$ cat src/rtl/vram_write_sched.sv
// vram_write_sched: write sequencer for the tile-display memories (board RAM,
// sprite RAM, colour palette). Arbitrates between a CPU command stream and a
// board-fill engine and issues every write as a SET cycle (target bits set)
// followed by a HOLD cycle (same address/data, target bits cleared).
//
// Build option: define PALETTE_VBLANK_EN to restrict CPU palette writes
// (target 11) to vertical blanking. Without it vblank is ignored.
module vram_write_sched #(
    parameter int BOARD_DEPTH = 2048,
    parameter int FILL_CNT_W  = 12
) (
    input  logic                  clock,
    input  logic                  reset,
    input  logic                  cpu_valid,
    output logic                  cpu_ready,
    input  logic [31:0]           cpu_op,
    input  logic [31:0]           cpu_data,
    input  logic                  fill_start,
    input  logic [10:0]           fill_base,
    input  logic [FILL_CNT_W-1:0] fill_count,
    input  logic [4:0]            fill_tile,
    input  logic                  vblank,
    output logic                  fill_busy,
    output logic                  fill_done,
    output logic [31:0]           operation,
    output logic [31:0]           data
);

    typedef enum logic [1:0] {
        IDLE = 2'd0,
        SET  = 2'd1,
        HOLD = 2'd2
    } state_t;

    localparam logic        GRANT_CPU  = 1'b0;
    localparam logic        GRANT_FILL = 1'b1;
    localparam logic [10:0] ADDR_LAST  = 11'(BOARD_DEPTH - 1);

    state_t                state_q;
    logic                  last_grant_q;
    logic                  fill_busy_q;
    logic                  fill_done_q;
    logic                  hold_fill_q;
    logic [FILL_CNT_W-1:0] fill_rem_q;
    logic [10:0]           fill_addr_q;
    logic [10:0]           fill_addr_d;
    logic [4:0]            fill_tile_q;
    logic [31:0]           op_q;
    logic [31:0]           data_q;

    logic cpu_elig;
    logic cpu_req;
    logic cpu_noop;
    logic fill_req;
    logic slot_open;
    logic grant_cpu;
    logic grant_fill;
    logic fill_last_hold;

`ifdef PALETTE_VBLANK_EN
    // Palette writes only become requests during vertical blanking.
    always_comb begin
        cpu_elig = (cpu_op[17:16] != 2'b11) || vblank;
    end
`else
    logic unused_vblank;
    assign unused_vblank = vblank;

    // Every CPU command is eligible when palette gating is not built in.
    always_comb begin
        cpu_elig = 1'b1;
    end
`endif

    // Round-robin grant: a new write can only start where the previous one
    // is not in its SET cycle; on contention the source not granted last wins.
    always_comb begin
        cpu_req        = cpu_valid && cpu_elig;
        cpu_noop       = (cpu_op[17:16] == 2'b00);
        fill_req       = fill_busy_q && (fill_rem_q != '0);
        slot_open      = (state_q != SET);
        grant_cpu      = slot_open && cpu_req &&
                         (!fill_req || (last_grant_q == GRANT_FILL));
        grant_fill     = slot_open && fill_req &&
                         (!cpu_req || (last_grant_q == GRANT_CPU));
        fill_last_hold = (state_q == HOLD) && hold_fill_q && (fill_rem_q == '0);
        fill_addr_d    = (fill_addr_q == ADDR_LAST) ? 11'd0 : fill_addr_q + 11'd1;
    end

    // Sequencer FSM, fill engine bookkeeping and registered output bus.
    always_ff @(posedge clock) begin
        if (reset) begin
            state_q      <= IDLE;
            last_grant_q <= GRANT_FILL;
            fill_busy_q  <= 1'b0;
            fill_done_q  <= 1'b0;
            hold_fill_q  <= 1'b0;
            fill_rem_q   <= '0;
            op_q         <= '0;
            data_q       <= '0;
        end else begin
            fill_done_q <= 1'b0;

            // A new fill is only taken while the engine is free; a zero-length
            // fill completes immediately without ever going busy.
            if (fill_start && !fill_busy_q) begin
                fill_addr_q <= fill_base;
                fill_rem_q  <= fill_count;
                fill_tile_q <= fill_tile;
                if (fill_count != '0) begin
                    fill_busy_q <= 1'b1;
                end else begin
                    fill_done_q <= 1'b1;
                end
            end

            case (state_q)
                IDLE, HOLD: begin
                    // The HOLD of the last fill write retires the fill.
                    if (fill_last_hold) begin
                        fill_busy_q <= 1'b0;
                        fill_done_q <= 1'b1;
                    end
                    if (grant_cpu && !cpu_noop) begin
                        op_q         <= cpu_op;
                        data_q       <= cpu_data;
                        hold_fill_q  <= 1'b0;
                        last_grant_q <= GRANT_CPU;
                        state_q      <= SET;
                    end else if (grant_fill) begin
                        op_q         <= {14'b0, 2'b01, 5'b0, fill_addr_q};
                        data_q       <= {27'b0, fill_tile_q};
                        fill_addr_q  <= fill_addr_d;
                        fill_rem_q   <= fill_rem_q - FILL_CNT_W'(1);
                        hold_fill_q  <= 1'b1;
                        last_grant_q <= GRANT_FILL;
                        state_q      <= SET;
                    end else begin
                        // No write this slot; a CPU no-op still counts as a grant.
                        if (grant_cpu) begin
                            last_grant_q <= GRANT_CPU;
                        end
                        op_q    <= '0;
                        data_q  <= '0;
                        state_q <= IDLE;
                    end
                end
                SET: begin
                    op_q[17:16] <= 2'b00;
                    state_q     <= HOLD;
                end
                default: begin
                    op_q    <= '0;
                    data_q  <= '0;
                    state_q <= IDLE;
                end
            endcase
        end
    end

    assign cpu_ready = grant_cpu;
    assign fill_busy = fill_busy_q;
    assign fill_done = fill_done_q;
    assign operation = op_q;
    assign data      = data_q;

endmodule

$ cat config.mk
export PLATFORM = asap7
export DESIGN_NAME = vram_write_sched
export DESIGN_NICKNAME = d
export VERILOG_FILES = /design/src/rtl/vram_write_sched.sv
export SDC_FILE = /design/constraint.sdc
export NUM_CORES = 1
export LEC_CHECK = 0
export BUFFER_PORTS_ARGS = -buffer_cell BUFx2_ASAP7_75t_R
export CORE_AREA = 1 1 12.7 12.9
export CORNER = TC
export DETAILED_ROUTE_END_ITERATION = 8
export DIE_AREA = 0 0 13.7 13.9
export GPL_TIMING_DRIVEN = 1
export PLACE_DENSITY = 0.76
export SYNTH_ARGS = -nofsm -noshare
export SYNTH_HDL_FRONTEND = slang
export SYNTH_SLANG_ARGS = --single-unit
$ cat constraint.sdc
# times in ps, capacitances in fF
create_clock -name clock -period 245 [get_ports clock]
set_input_delay 12.25 -clock clock [delete_from_list [all_inputs] [get_ports clock]]
set_output_delay 12.25 -clock clock [all_outputs]
set_load 3 [all_outputs]
==> load_flow_metrics.sql, run 1 <==
INSERT INTO impl_metrics (metric_group, metric, value, unit) VALUES
('yosys', 'yosysWarnings', '1', ''),
('yosys', 'synth_simple_gate_area_share', '0.1236', ''),
('detailed_routing', 'routedWlPerCell', '2.053', 'um'),
('final_layout', 'instances_no_fill', '942', ''),
('worst_setup_path', 'critPathLaunch', 'fill_rem_q[4]', ''),
('global_routing', 'wire_length_of_the_first_global_routing_pass', '2826', 'um'),
('power_and_ir_drop', 'fraction_of_power_consumed_by_the_clock_network', '0.228', ''),
('detailed_routing', 'via_per_inst', '6.813', ''),
('clock_network', 'clock_buffers_created_by_tritoncts', '9', ''),
('worst_setup_path', 'setup.worst_path.class', 'reg -> out', ''),
('sta', 'setup_viol', '89', ''),
('clock_network', 'tritoncts_clock_tree', 'built', ''),
('detailed_routing', 'detailroute.via_count', '6418', ''),
('detailed_routing', 'drt-m2-wl', '587', 'um'),
('power_and_ir_drop', 'p_int', '903.8', 'uW'),
('worst_setup_path', 'arrival', '261', 'ps'),
('yosys', 'adder_and_majority_cell_fraction_of_the_synthesized_area', '0', ''),
('clock_network', 'clk-insertion-delay-late', '67', 'ps'),
('placement', 'place_hpwl', '1165', 'um'),
('clock_network', 'cts.root.buffer_cell', 'BUFx4', ''),
('power_and_ir_drop', 'power_frac_comb', '0.332', ''),
('job', 'drv.max_cap_violation_count', '0', ''),
('global_routing', 'global_route.peak_usage_layer', 'M3', ''),
('worst_setup_path', 'regToRegStartpoint', 'fill_rem_q[10]', ''),
('min_path', 'hold_start', 'fill_count[9]', ''),
('detailed_routing', 'dr.pass1.iters', '4', ''),
('clock_network', 'htree_levels', '3', ''),
('yosys', 'syn_area', '61.32', 'um2'),
('global_routing', 'gr_layer_usage_m2', '0.2193', ''),
('worst_setup_path', 'timing.critical_path.from_type', 'flip-flop', ''),
('clock_network', 'cts_sinks', '98', ''),
('final_layout', 'ratio_of_cells_with_drive_above_1_in_the_final_layout', '0.6145', ''),
('floorplanning', 'die_area', '190.4', 'um2'),
('placement', 'numPortBuffers', '162', ''),
('detailed_routing', 'drt_drc_violations_left', '0', ''),
('floorplanning', 'floorplan.die.width', '13.70', 'um'),
('yosys', 'syn_inst', '443', ''),
('final_layout', 'finalInstanceArea', '96.64', 'um2'),
('final_layout', 'final_core_util', '0.7136', ''),
('worst_setup_path', 'worst_setup_path_end_kind', 'output pin', ''),
('sta', 'slew_violations', '0', ''),
('power_and_ir_drop', 'cellPowerDensity', '13360', 'mW/mm2'),
('detailed_routing', 'm4_length', '307', 'um'),
('global_routing', 'grt.m3_usage', '0.2372', ''),
('global_routing', 'globalRoute.totalOverflow', '0', ''),
('placement', 'placed_area', '77.55', 'um2'),
('detailed_routing', 'wl', '1934', 'um'),
('global_routing', 'maximum_number_of_pins_on_one_net_before_global_route_repair', '44', ''),
('sta', 'totalNegativeSetupSlack', '-1096', 'ps'),
('sta', 'worst_slew_pin_slew', '60.10', 'ps'),
('yosys', 'yosys-top-cells-count', '98 x DFFHQNx1, 92 x INVx1, 55 x AO32x1', ''),
('detailed_routing', 'm3_length', '941', 'um'),
('final_layout', 'num_antenna_cells', '0', ''),
('global_routing', 'first_global_vias', '5962', ''),
('worst_setup_path', 'cp_max_fo', '5', ''),
('yosys', 'number_of_synthesized_register_bits', '98', ''),
('floorplanning', 'design.portCount', '164', ''),
('yosys', 'yosys.cell_types.count', '42', ''),
('floorplanning', 'initial_utilization', '0.4528', ''),
('outcome', 'failing_checks', 'negative setup slack', ''),
('outcome', 'run_status', 'finished with violations', ''),
('final_layout', 'area.growth.synth_to_final', '57.59', '%'),
('floorplanning', 'die_span_in_y', '13.90', 'um'),
('sta', 'setup_ws', '-28.48', 'ps'),
('yosys', 'ys_seq_area_frac', '0.4660', ''),
('power_and_ir_drop', 'peakVddDrop', '6.112', 'mV'),
('power_and_ir_drop', 'p_sw', '386.7', 'uW'),
('clock_network', 'clkSlewWorstSetupHoldPaths', '30', 'ps'),
('yosys', 'post_synthesis_compound_gate_area_fraction', '0.2905', ''),
('sta', 'grt_setup_unrepaired', 'yes', ''),
('yosys', 'post_synth_main_area_contributors', 'DFFHQNx1 47%, AO32x1 10%, INVx1 6.6%', '');
[cell usage in the layout (no fill, tap or decap), types with 6 or more instances in the layout]
master | synthesis | routed
BUFx2 | 22 | 369
BUFx6f | 6 | 17
DFFHQNx1 | 98 | 98
OA21x2 | 7 | 7
BUFx3 | 4 | 44
AO21x1 | 21 | 21
NOR2x1 | 11 | 11
AO222x2 | 14 | 14
AO32x1 | 55 | 54
AO22x2 | 12 | 12
AO32x2 | 10 | 11
NAND2x1 | 12 | 11
AND3x1 | 18 | 14
BUFx4 | 0 | 9
INVx1 | 92 | 91
OA211x2 | 6 | 6
[power groups by stage]
stage / sequential [mW] / clock (mW) / combinational (mW)
final: 0.569 / 0.294 / 0.428
after detailed placement: 0.589 / 0 / 0.335
after global placement: 0.588 / 0 / 0.331
after CTS: 0.568 / 0.293 / 0.399
after global routing: 0.571 / 0.304 / 0.444
after floorplan: 0.591 / 0 / 0.230
[critical path: cells and delay by family, from the launching register on]
kind,cells,cell delay (ps)
simple gates,2,78
flops,1,61
compound gates,1,33
buf+inv,1,20
[final timing paths]
path | depth (start not counted) | end
setup / recovery | 4 | cpu_ready
hold / removal | 4 | fill_rem_q[9]
setup reg to reg | 7 | operation[1]
hold reg to reg | 2 | data[27]
[sequential cells by signal, indices dropped and copies added (netlist names)]
signal,count
data,32
fill_addr_q,11
fill_busy,1
fill_done,1
fill_rem_q,12
fill_tile_q,5
hold_fill_q,1
last_grant_q,1
operation,32
state_q,2
[logic make-up after synthesis]
kind of cell,Yosys count
AO/OA/AOI/OAI,144
buffers and inverters,127
flip-flops,98
AND/OR/NAND/NOR,74
[per-stage QoR]
step	power, mW	hold WS (ps)	setup slack, ps
6_report	1.291	1.003	-28.48
3_5_place_dp	0.9235	32.78	-26.21
2_1_floorplan	0.8212	14.10	-23.11
3_3_place_gp	0.9191	32.31	-19.63
5_1_grt	1.318	-0.6153	-35.12
4_1_cts	1.260	-22.15	-36.15
[layer usage]
layer / up-vias / share of wire
M1: 2428 / -
M2: 3283 / 0.30
M3: 602 / 0.49
M4: 103 / 0.16
M5: 2 / 0.050
M6: 0 / 0
M7: - / 0
[what timing repair did]
item / 4_1_cts / 5_1_grt
pin swaps: 16 / 5
setup endpoints to repair: 84 / 87
setup buffers: 8 / 3
hold buffers: 148 / 58
cloned: 4 / 0
endpoints found under the hold margin: 95 / 47
gates resized for setup: 19 / 3
[layout make-up]
| type | instances | area, um2 |
|---|---|---|
| inverters | 93 | 4.155 |
| clock buffers | 14 | 1.677 |
| multi-input cells | 220 | 26.33 |
| repair buffers | 429 | 33.20 |
| fillers | 590 | 38.78 |
| clock inverters | 2 | 0.1895 |
| well taps | 86 | 2.508 |
| flip-flops and latches | 98 | 28.58 |
Power figures use the tool's default switching activity.
==> run 2: changes to the inputs <==
BUFFER_PORTS_ARGS = not set   (was -buffer_cell BUFx2_ASAP7_75t_R)
CORE_AREA = 1 1 11.5 11.7   (was 1 1 12.7 12.9)
CTS_CLUSTER_SIZE = 40   (was not set)
DIE_AREA = 0 0 12.5 12.7   (was 0 0 13.7 13.9)
DONT_BUFFER_PORTS = 1   (was not set)
PLACE_DENSITY = 0.77   (was 0.76)
==> run 2 against run 1 <==
Effect of this change:
- flip-flop and latch count did not move
- register-to-register slack got worse by 24 ps
- the flow finishes with violations (negative hold slack, negative setup slack)
- core utilization rose by 11 points
- final cell count fell by 12%
- via count fell by 7.7%
- count of clock-buffer cells in the layout fell by 2
- sequential power barely moved
- clock skew rose by 2.8 ps
==> load_flow_metrics.sql, run 2 (synthesis gave the netlist of run 1 again) <==
INSERT INTO impl_metrics (metric_group, metric, value, unit) VALUES
('placement', 'place_hpwl', '1031', 'um'),
('sta', 'setup_ws', '-45.02', 'ps'),
('detailed_routing', 'routedWlPerCell', '2.266', 'um'),
('floorplanning', 'die_span_in_y', '12.70', 'um'),
('floorplanning', 'core_area', '109.7', 'um2'),
('clock_network', 'htree_levels', '3', ''),
('global_routing', 'wire_length_of_the_first_global_routing_pass', '2405', 'um'),
('final_layout', 'ratio_of_cells_with_drive_above_1_in_the_final_layout', '0.5588', ''),
('global_routing', 'maximum_number_of_pins_on_one_net_before_global_route_repair', '36', ''),
('detailed_routing', 'drt-initial-drc-count', '181', ''),
('detailed_routing', 'dr.pass1.iters', '4', ''),
('sta', 'setup_viol', '89', ''),
('sta', 'fmaxAchievable', '3448', 'MHz'),
('clock_network', 'cts_sinks', '98', ''),
('clock_network', 'cts.path.max_buffers', '2', ''),
('placement', 'numPortBuffers', '0', ''),
('clock_network', 'cts.root.buffer_cell', 'BUFx2', ''),
('sta', 'final_hold_viol_count', '83', ''),
('min_path', 'min-delay-path-class', 'in -> reg', ''),
('clock_network', 'clkSlewWorstSetupHoldPaths', '52', 'ps'),
('worst_setup_path', 'worst_setup_path_end_kind', 'flip-flop', ''),
('sta', 'max-slew-margin-rel', '0.8013', ''),
('final_layout', 'mostFrequentLayoutCells', '263 x BUFx2, 98 x DFFHQNx1, 91 x INVx1', ''),
('final_layout', 'nFillCells', '415', ''),
('floorplanning', 'floorplan.die.width', '12.50', 'um'),
('sta', 'layout_worst_path_cycle_share', '1.184', ''),
('sta', 'fin_hold_ws', '-28.75', 'ps'),
('global_routing', 'globalRoute.totalOverflow', '0', ''),
('final_layout', 'fin_nets', '840', ''),
('outcome', 'failing_checks', 'negative hold slack, negative setup slack', ''),
('floorplanning', 'rows', '39', ''),
('final_layout', 'total_area_of_multi_input_combinational_cells', '26.49', 'um2'),
('placement', 'placement.setup.worst_slack', '-21.33', 'ps'),
('clock_network', 'tritoncts_clock_tree', 'built', ''),
('worst_setup_path', 'arrival', '363', 'ps'),
('outcome', 'run_status', 'finished with violations', ''),
('worst_setup_path', 'cp_max_fo', '7', ''),
('global_routing', 'first_global_vias', '4970', ''),
('detailed_routing', 'antenna_violating_nets_post_route', '0', ''),
('final_layout', 'area.growth.synth_to_final', '46.60', '%'),
('worst_setup_path', 'setup.worst_path.class', 'reg -> reg', ''),
('worst_setup_path', 'worst_ep_required_time', '318', 'ps'),
('final_layout', 'finalInstanceArea', '89.90', 'um2'),
('global_routing', 'global_route.usage.total', '0.1170', ''),
('power_and_ir_drop', 'peakVddDrop', '8.421', 'mV'),
('power_and_ir_drop', 'power.leakage', '81.10', 'nW'),
('worst_setup_path', 'timing.critical_path.from_type', 'flip-flop', ''),
('clock_network', 'clk-insertion-delay-late', '72', 'ps'),
('sta', 'finClkSkew', '7.966', 'ps'),
('detailed_routing', 'detailroute.via_count', '5926', ''),
('power_and_ir_drop', 'cellPowerDensity', '14650', 'mW/mm2'),
('sta', 'grt_setup_unrepaired', 'yes', ''),
('final_layout', 'num_antenna_cells', '0', ''),
('sta', 'worst_slew_pin_slew', '63.59', 'ps'),
('detailed_routing', 'via_per_inst', '7.174', ''),
('placement', 'gp_routability_congestion', '0.6048', ''),
('placement', 'placed_area', '65.77', 'um2'),
('job', 'drv.max_cap_violation_count', '0', ''),
('sta', 'slew_violations', '0', ''),
('final_layout', 'register_area', '28.58', 'um2'),
('floorplanning', 'design.portCount', '164', ''),
('sta', 'layout_min_cycle_time', '290.0', 'ps'),
('detailed_routing', 'wl', '1872', 'um'),
('detailed_routing', 'drt_drc_violations_left', '0', ''),
('floorplanning', 'initial_utilization', '0.5588', ''),
('final_layout', 'layout_commonest_cell', 'BUFx2', ''),
('floorplanning', 'die_area', '158.8', 'um2'),
('clock_network', 'clock_buffers_created_by_tritoncts', '9', '');
[run 2: cell types whose count changed in the layout (fill, tap and decap cells not counted), moves of 3 or more]
cell,before,now
BUFx2,369,263
BUFx4,9,0
BUFx6f,17,23
BUFx10,3,0
BUFx24,0,3
BUFx3,44,41
[run 2: critical path: stages (launching register included)]
cell and delay (ps):
DFFHQNx1 69, AND3x4 35, AND3x4 28, BUFx3 20, OA211x2 36, BUFx6f 25
AO222x2 41, OA211x2 35
[run 2: cell type report]
class                   count  share of cell area
inverters                  93             0.04622
well taps                  78             0.02530
multi-input cells         221              0.2947
repair buffers            320              0.2874
clock buffers              12             0.02189
flip-flops and latches     98              0.3179
clock inverters             4            0.006649
[run 2: power breakdown]
| group | switching [mW] | internal (mW) | leakage (nW) |
|---|---|---|---|
| logic | 0.193 | 0.211 | 56.0 |
| clock network | 0.175 | 0.169 | 3.22 |
| registers | 0.0257 | 0.543 | 21.9 |
| total | 0.394 | 0.923 | 81.1 |
[run 2: path summary, 6_finish.rpt]
kind                        from              to  slack [ps]  cells past startpoint
setup / recovery   fill_rem_q[1]    operation[0]         -45                      7
hold / removal      fill_base[9]  fill_addr_q[9]         -29                      3
setup reg to reg   fill_rem_q[1]    operation[0]         -45                      7
hold reg to reg   fill_tile_q[2]  fill_tile_q[2]          65                      2
[run 2: per-stage QoR]
stage	hold WS, ps	util	total power [mW]	instances	setup TNS (ps)
after CTS	-46.93	0.7191	1.256	682	-1092
after global placement	9.963	0.5993	0.8682	539	-890.5
final	-28.75	0.8192	1.317	826	-2258
after global routing	-33.87	0.8192	1.344	826	-2573
after detailed placement	9.941	0.5993	0.8726	539	-1109
after floorplan	14.10	-	0.8212	443	-959.9
[run 2: timing repair]
action	4_1_cts	5_1_grt
cloned	5	1
resized for setup	28	9
pin swaps	20	9
hold buffers	115	139
endpoints found under the setup margin	89	89
setup buffers	7	5
hold endpoints to repair	98	93
[run 2: metal layers]
| metal | wire length, um | vias to the layer above | global-route usage | part of all wire |
|---|---|---|---|---|
| M7 | 0 | - | 0 | 0 |
| M4 | 288 | 101 | 0.06824 | 0.15 |
| M5 | 82 | 0 | 0.03890 | 0.044 |
| M3 | 950 | 550 | 0.2298 | 0.51 |
| M2 | 550 | 3062 | 0.2391 | 0.29 |
| M6 | 0 | 0 | 0 | 0 |
| M1 | - | 2213 | - | - |
==> run 3: changes to the inputs <==
ABC_AREA = 1   (was not set)
CORE_AREA = 1 1 12.5 12.7   (was 1 1 11.5 11.7)
DIE_AREA = 0 0 13.5 13.7   (was 0 0 12.5 12.7)
==> run 3 against run 2 <==
Effect of this change:
- the run still ends with negative hold slack, negative setup slack unresolved
- non-clock buffer count rose by 68
- synthesized area rose by 21%
- critical endpoint is now cpu_ready
- register-to-register slack got worse by 10 ps
- worst setup slack got worse by 13 ps
- global-route usage rose by 0.11 points
- largest power group unchanged
- sequential share of layout area fell by 6.1 points
- critical path depth rose by 2
- combinational power rose by 41%
- clock skew fell by 2.8 ps
- final area rose by 24%
- core utilization rose by 1.7 points
==> load_flow_metrics.sql, run 3 <==
INSERT INTO impl_metrics (metric_group, metric, value, unit) VALUES
('clock_network', 'htree_levels', '3', ''),
('final_layout', 'fin_nets', '1044', ''),
('yosys', 'synth.net_count', '673', ''),
('floorplanning', 'initial_utilization', '0.5569', ''),
('detailed_routing', 'wl', '2173', 'um'),
('detailed_routing', 'via_per_inst', '6.609', ''),
('power_and_ir_drop', 'power.leakage', '99.08', 'nW'),
('job', 'drv.max_cap_violation_count', '0', ''),
('power_and_ir_drop', 'peakVddDrop', '6.676', 'mV'),
('sta', 'worst_slew_pin_slew', '162.3', 'ps'),
('yosys', 'async_flop_share', '0', ''),
('detailed_routing', 'detailroute.via_count', '6860', ''),
('worst_setup_path', 'setup.worst_path.class', 'reg -> out', ''),
('final_layout', 'instances_no_fill', '1038', ''),
('sta', 'setup_viol', '90', ''),
('yosys', 'yosys-top-cells-count', '118 x INVx1, 98 x DFFHQNx1, 71 x NAND2x1', ''),
('global_routing', 'global_route.usage.total', '0.1181', ''),
('sta', 'fin_hold_ws', '-4.973', 'ps'),
('detailed_routing', 'drt-initial-drc-count', '125', ''),
('clock_network', 'tritoncts_clock_tree', 'built', ''),
('power_and_ir_drop', 'p_sw', '511.3', 'uW'),
('floorplanning', 'rows', '43', ''),
('placement', 'place_hpwl', '1101', 'um'),
('power_and_ir_drop', 'cellPowerDensity', '13120', 'mW/mm2'),
('yosys', 'ys_seq_area_frac', '0.3861', ''),
('floorplanning', 'die_span_in_y', '13.70', 'um'),
('final_layout', 'ratio_of_cells_with_drive_above_1_in_the_final_layout', '0.4979', ''),
('outcome', 'failing_checks', 'negative hold slack, negative setup slack', ''),
('power_and_ir_drop', 'p_int', '947.2', 'uW'),
('power_and_ir_drop', 'finalPower', '1.459', 'mW'),
('yosys', 'yosysWarnings', '1', ''),
('placement', 'numPortBuffers', '0', ''),
('global_routing', 'wire_length_of_the_first_global_routing_pass', '2794', 'um'),
('sta', 'finClkSkew', '5.135', 'ps'),
('worst_setup_path', 'cp_max_fo', '3', ''),
('sta', 'layout_min_cycle_time', '302.6', 'ps'),
('sta', 'fmaxAchievable', '3304', 'MHz'),
('clock_network', 'clock_buffers_created_by_tritoncts', '9', ''),
('detailed_routing', 'dr.pass1.iters', '4', ''),
('worst_setup_path', 'timing.critical_path.from_type', 'flip-flop', ''),
('yosys', 'yosysMostFrequentCell', 'INVx1', ''),
('floorplanning', 'die_area', '185.0', 'um2'),
('final_layout', 'mostFrequentLayoutCells', '319 x BUFx2, 113 x INVx1, 98 x DFFHQNx1', ''),
('worst_setup_path', 'worst_ep_required_time', '233', 'ps'),
('floorplanning', 'design.portCount', '164', ''),
('final_layout', 'layout_commonest_cell', 'BUFx2', ''),
('clock_network', 'clk-insertion-delay-late', '68', 'ps'),
('power_and_ir_drop', 'seqPwrFrac', '0.397', ''),
('yosys', 'post_synth_main_area_contributors', 'DFFHQNx1 39%, OAI22x1 9.3%, NAND2x1 8.4%', ''),
('sta', 'grt_setup_unrepaired', 'yes', ''),
('clock_network', 'cts.root.buffer_cell', 'BUFx4', ''),
('sta', 'layout_worst_path_cycle_share', '1.235', ''),
('detailed_routing', 'routedWlPerCell', '2.093', 'um'),
('sta', 'max-slew-margin-rel', '0.4927', ''),
('clock_network', 'cts.path.max_buffers', '2', ''),
('placement', 'placed_cells', '676', ''),
('floorplanning', 'core_area', '132.9', 'um2'),
('yosys', 'postSynthAreaPerCell', '0.1285', 'um2'),
('placement', 'gp_routability_congestion', '0.5769', ''),
('yosys', 'syn_area', '74.02', 'um2'),
('clock_network', 'clkSlewWorstSetupHoldPaths', '34', 'ps'),
('yosys', 'syn_inst', '576', ''),
('global_routing', 'globalRoute.totalOverflow', '0', ''),
('worst_setup_path', 'arrival', '290', 'ps'),
('sta', 'slew_violations', '0', ''),
('worst_setup_path', 'worst_setup_path_end_kind', 'output pin', ''),
('power_and_ir_drop', 'power_frac_comb', '0.391', ''),
('final_layout', 'num_antenna_cells', '0', ''),
('power_and_ir_drop', 'power_switching_share', '0.3505', ''),
('yosys', 'yosys.cell_types.count', '26', ''),
('global_routing', 'first_global_vias', '5841', ''),
('sta', 'final_hold_viol_count', '7', ''),
('yosys', 'yosysTopAreaCellShare', '0.3861', ''),
('global_routing', 'maximum_number_of_pins_on_one_net_before_global_route_repair', '55', ''),
('clock_network', 'cts_sinks', '98', ''),
('floorplanning', 'floorplan.die.width', '13.50', 'um'),
('final_layout', 'area.growth.synth_to_final', '50.21', '%'),
('yosys', 'number_of_synthesized_register_bits', '98', ''),
('final_layout', 'nFillCells', '439', ''),
('detailed_routing', 'drt_drc_violations_left', '0', ''),
('detailed_routing', 'antenna_violating_nets_post_route', '0', ''),
('yosys', 'synth_top_flop_cell', 'DFFHQNx1', ''),
('yosys', 'yosysTopAreaCell', 'DFFHQNx1', ''),
('sta', 'setup_ws', '-57.63', 'ps'),
('min_path', 'min-delay-path-class', 'in -> reg', ''),
('power_and_ir_drop', 'fraction_of_power_consumed_by_the_clock_network', '0.212', ''),
('outcome', 'run_status', 'finished with violations', '');
run 3: stage by stage:
stage	instance area, um2	utilization	setup WS, ps	setup TNS, ps
after global placement	79.62	0.5991	-25.29	-1682
after global routing	111.2	0.8366	-68.95	-4331
final	111.2	0.8366	-57.63	-3393
after detailed placement	79.62	0.5991	-28.88	-1961
after CTS	97.66	0.7348	-57.49	-3332
after floorplan	75.19	-	-82.71	-5707
run 3: cells by family (layout without fill, tap and decap cells):
kind of cell | Yosys count | in the layout | share of synthesized area
simple gates | 166 | 170 | 0.2243
buf+inv | 150 | 522 | 0.1054
compound gates | 146 | 146 | 0.2496
flops | 98 | 98 | 0.3861
xor+xnor | 16 | 16 | 0.03467
run 3: routing by layer:
metal | up-vias | GRT usage | routed length [um]
M6 | 0 | 0 | 0
M4 | 120 | 0.04377 | 238
M1 | 2596 | - | -
M7 | - | 0 | 0
M2 | 3594 | 0.2287 | 663
M3 | 550 | 0.2515 | 1161
M5 | 0 | 0.05051 | 109
run 3: cell type report:
type	instances	area, um2	share of cell area
well taps	86	2.508	0.02255
clock inverters	5	0.7144	0.006425
clock buffers	11	1.473	0.01324
multi-input cells	332	39.69	0.3569
inverters	118	5.293	0.04760
repair buffers	388	32.94	0.2962
flip-flops and latches	98	28.58	0.2570
run 3: critical path: stages, from the launching register on:
cell and delay [ps]:
DFFHQNx1 64, NAND2x1 22, NOR2x1 19, NAND2x2 18
OAI21x1 15, OAI21x1 21, BUFx6f 22, INVx3 7
BUFx6f 16, BUFx6f 17
run 3: worst paths after layout:
path	start	end	depth (start not counted)	slack, ps
setup / recovery	fill_rem_q[6]	cpu_ready	9	-58
hold / removal	fill_base[4]	fill_addr_q[4]	5	-5
setup reg to reg	fill_rem_q[8]	fill_addr_q[6]	10	-55
hold reg to reg	operation[7]	operation[7]	1	51
run 3: power groups by stage:
stage	logic, mW	clock network (mW)	registers (mW)
global placement	0.386	0	0.597
global route	0.591	0.319	0.582
detailed placement	0.391	0	0.598
CTS	0.503	0.307	0.578
floorplan	0.335	0	0.596
finish	0.570	0.309	0.579
run 3: what timing repair did:
action                                 CTS  global route
endpoints found under the hold margin   98            90
gates resized for setup                 56             7
hold buffers                           145           174
cloned                                  12             0
pin swaps                               17            57
setup buffers                           13             2
setup endpoints to repair               91            96
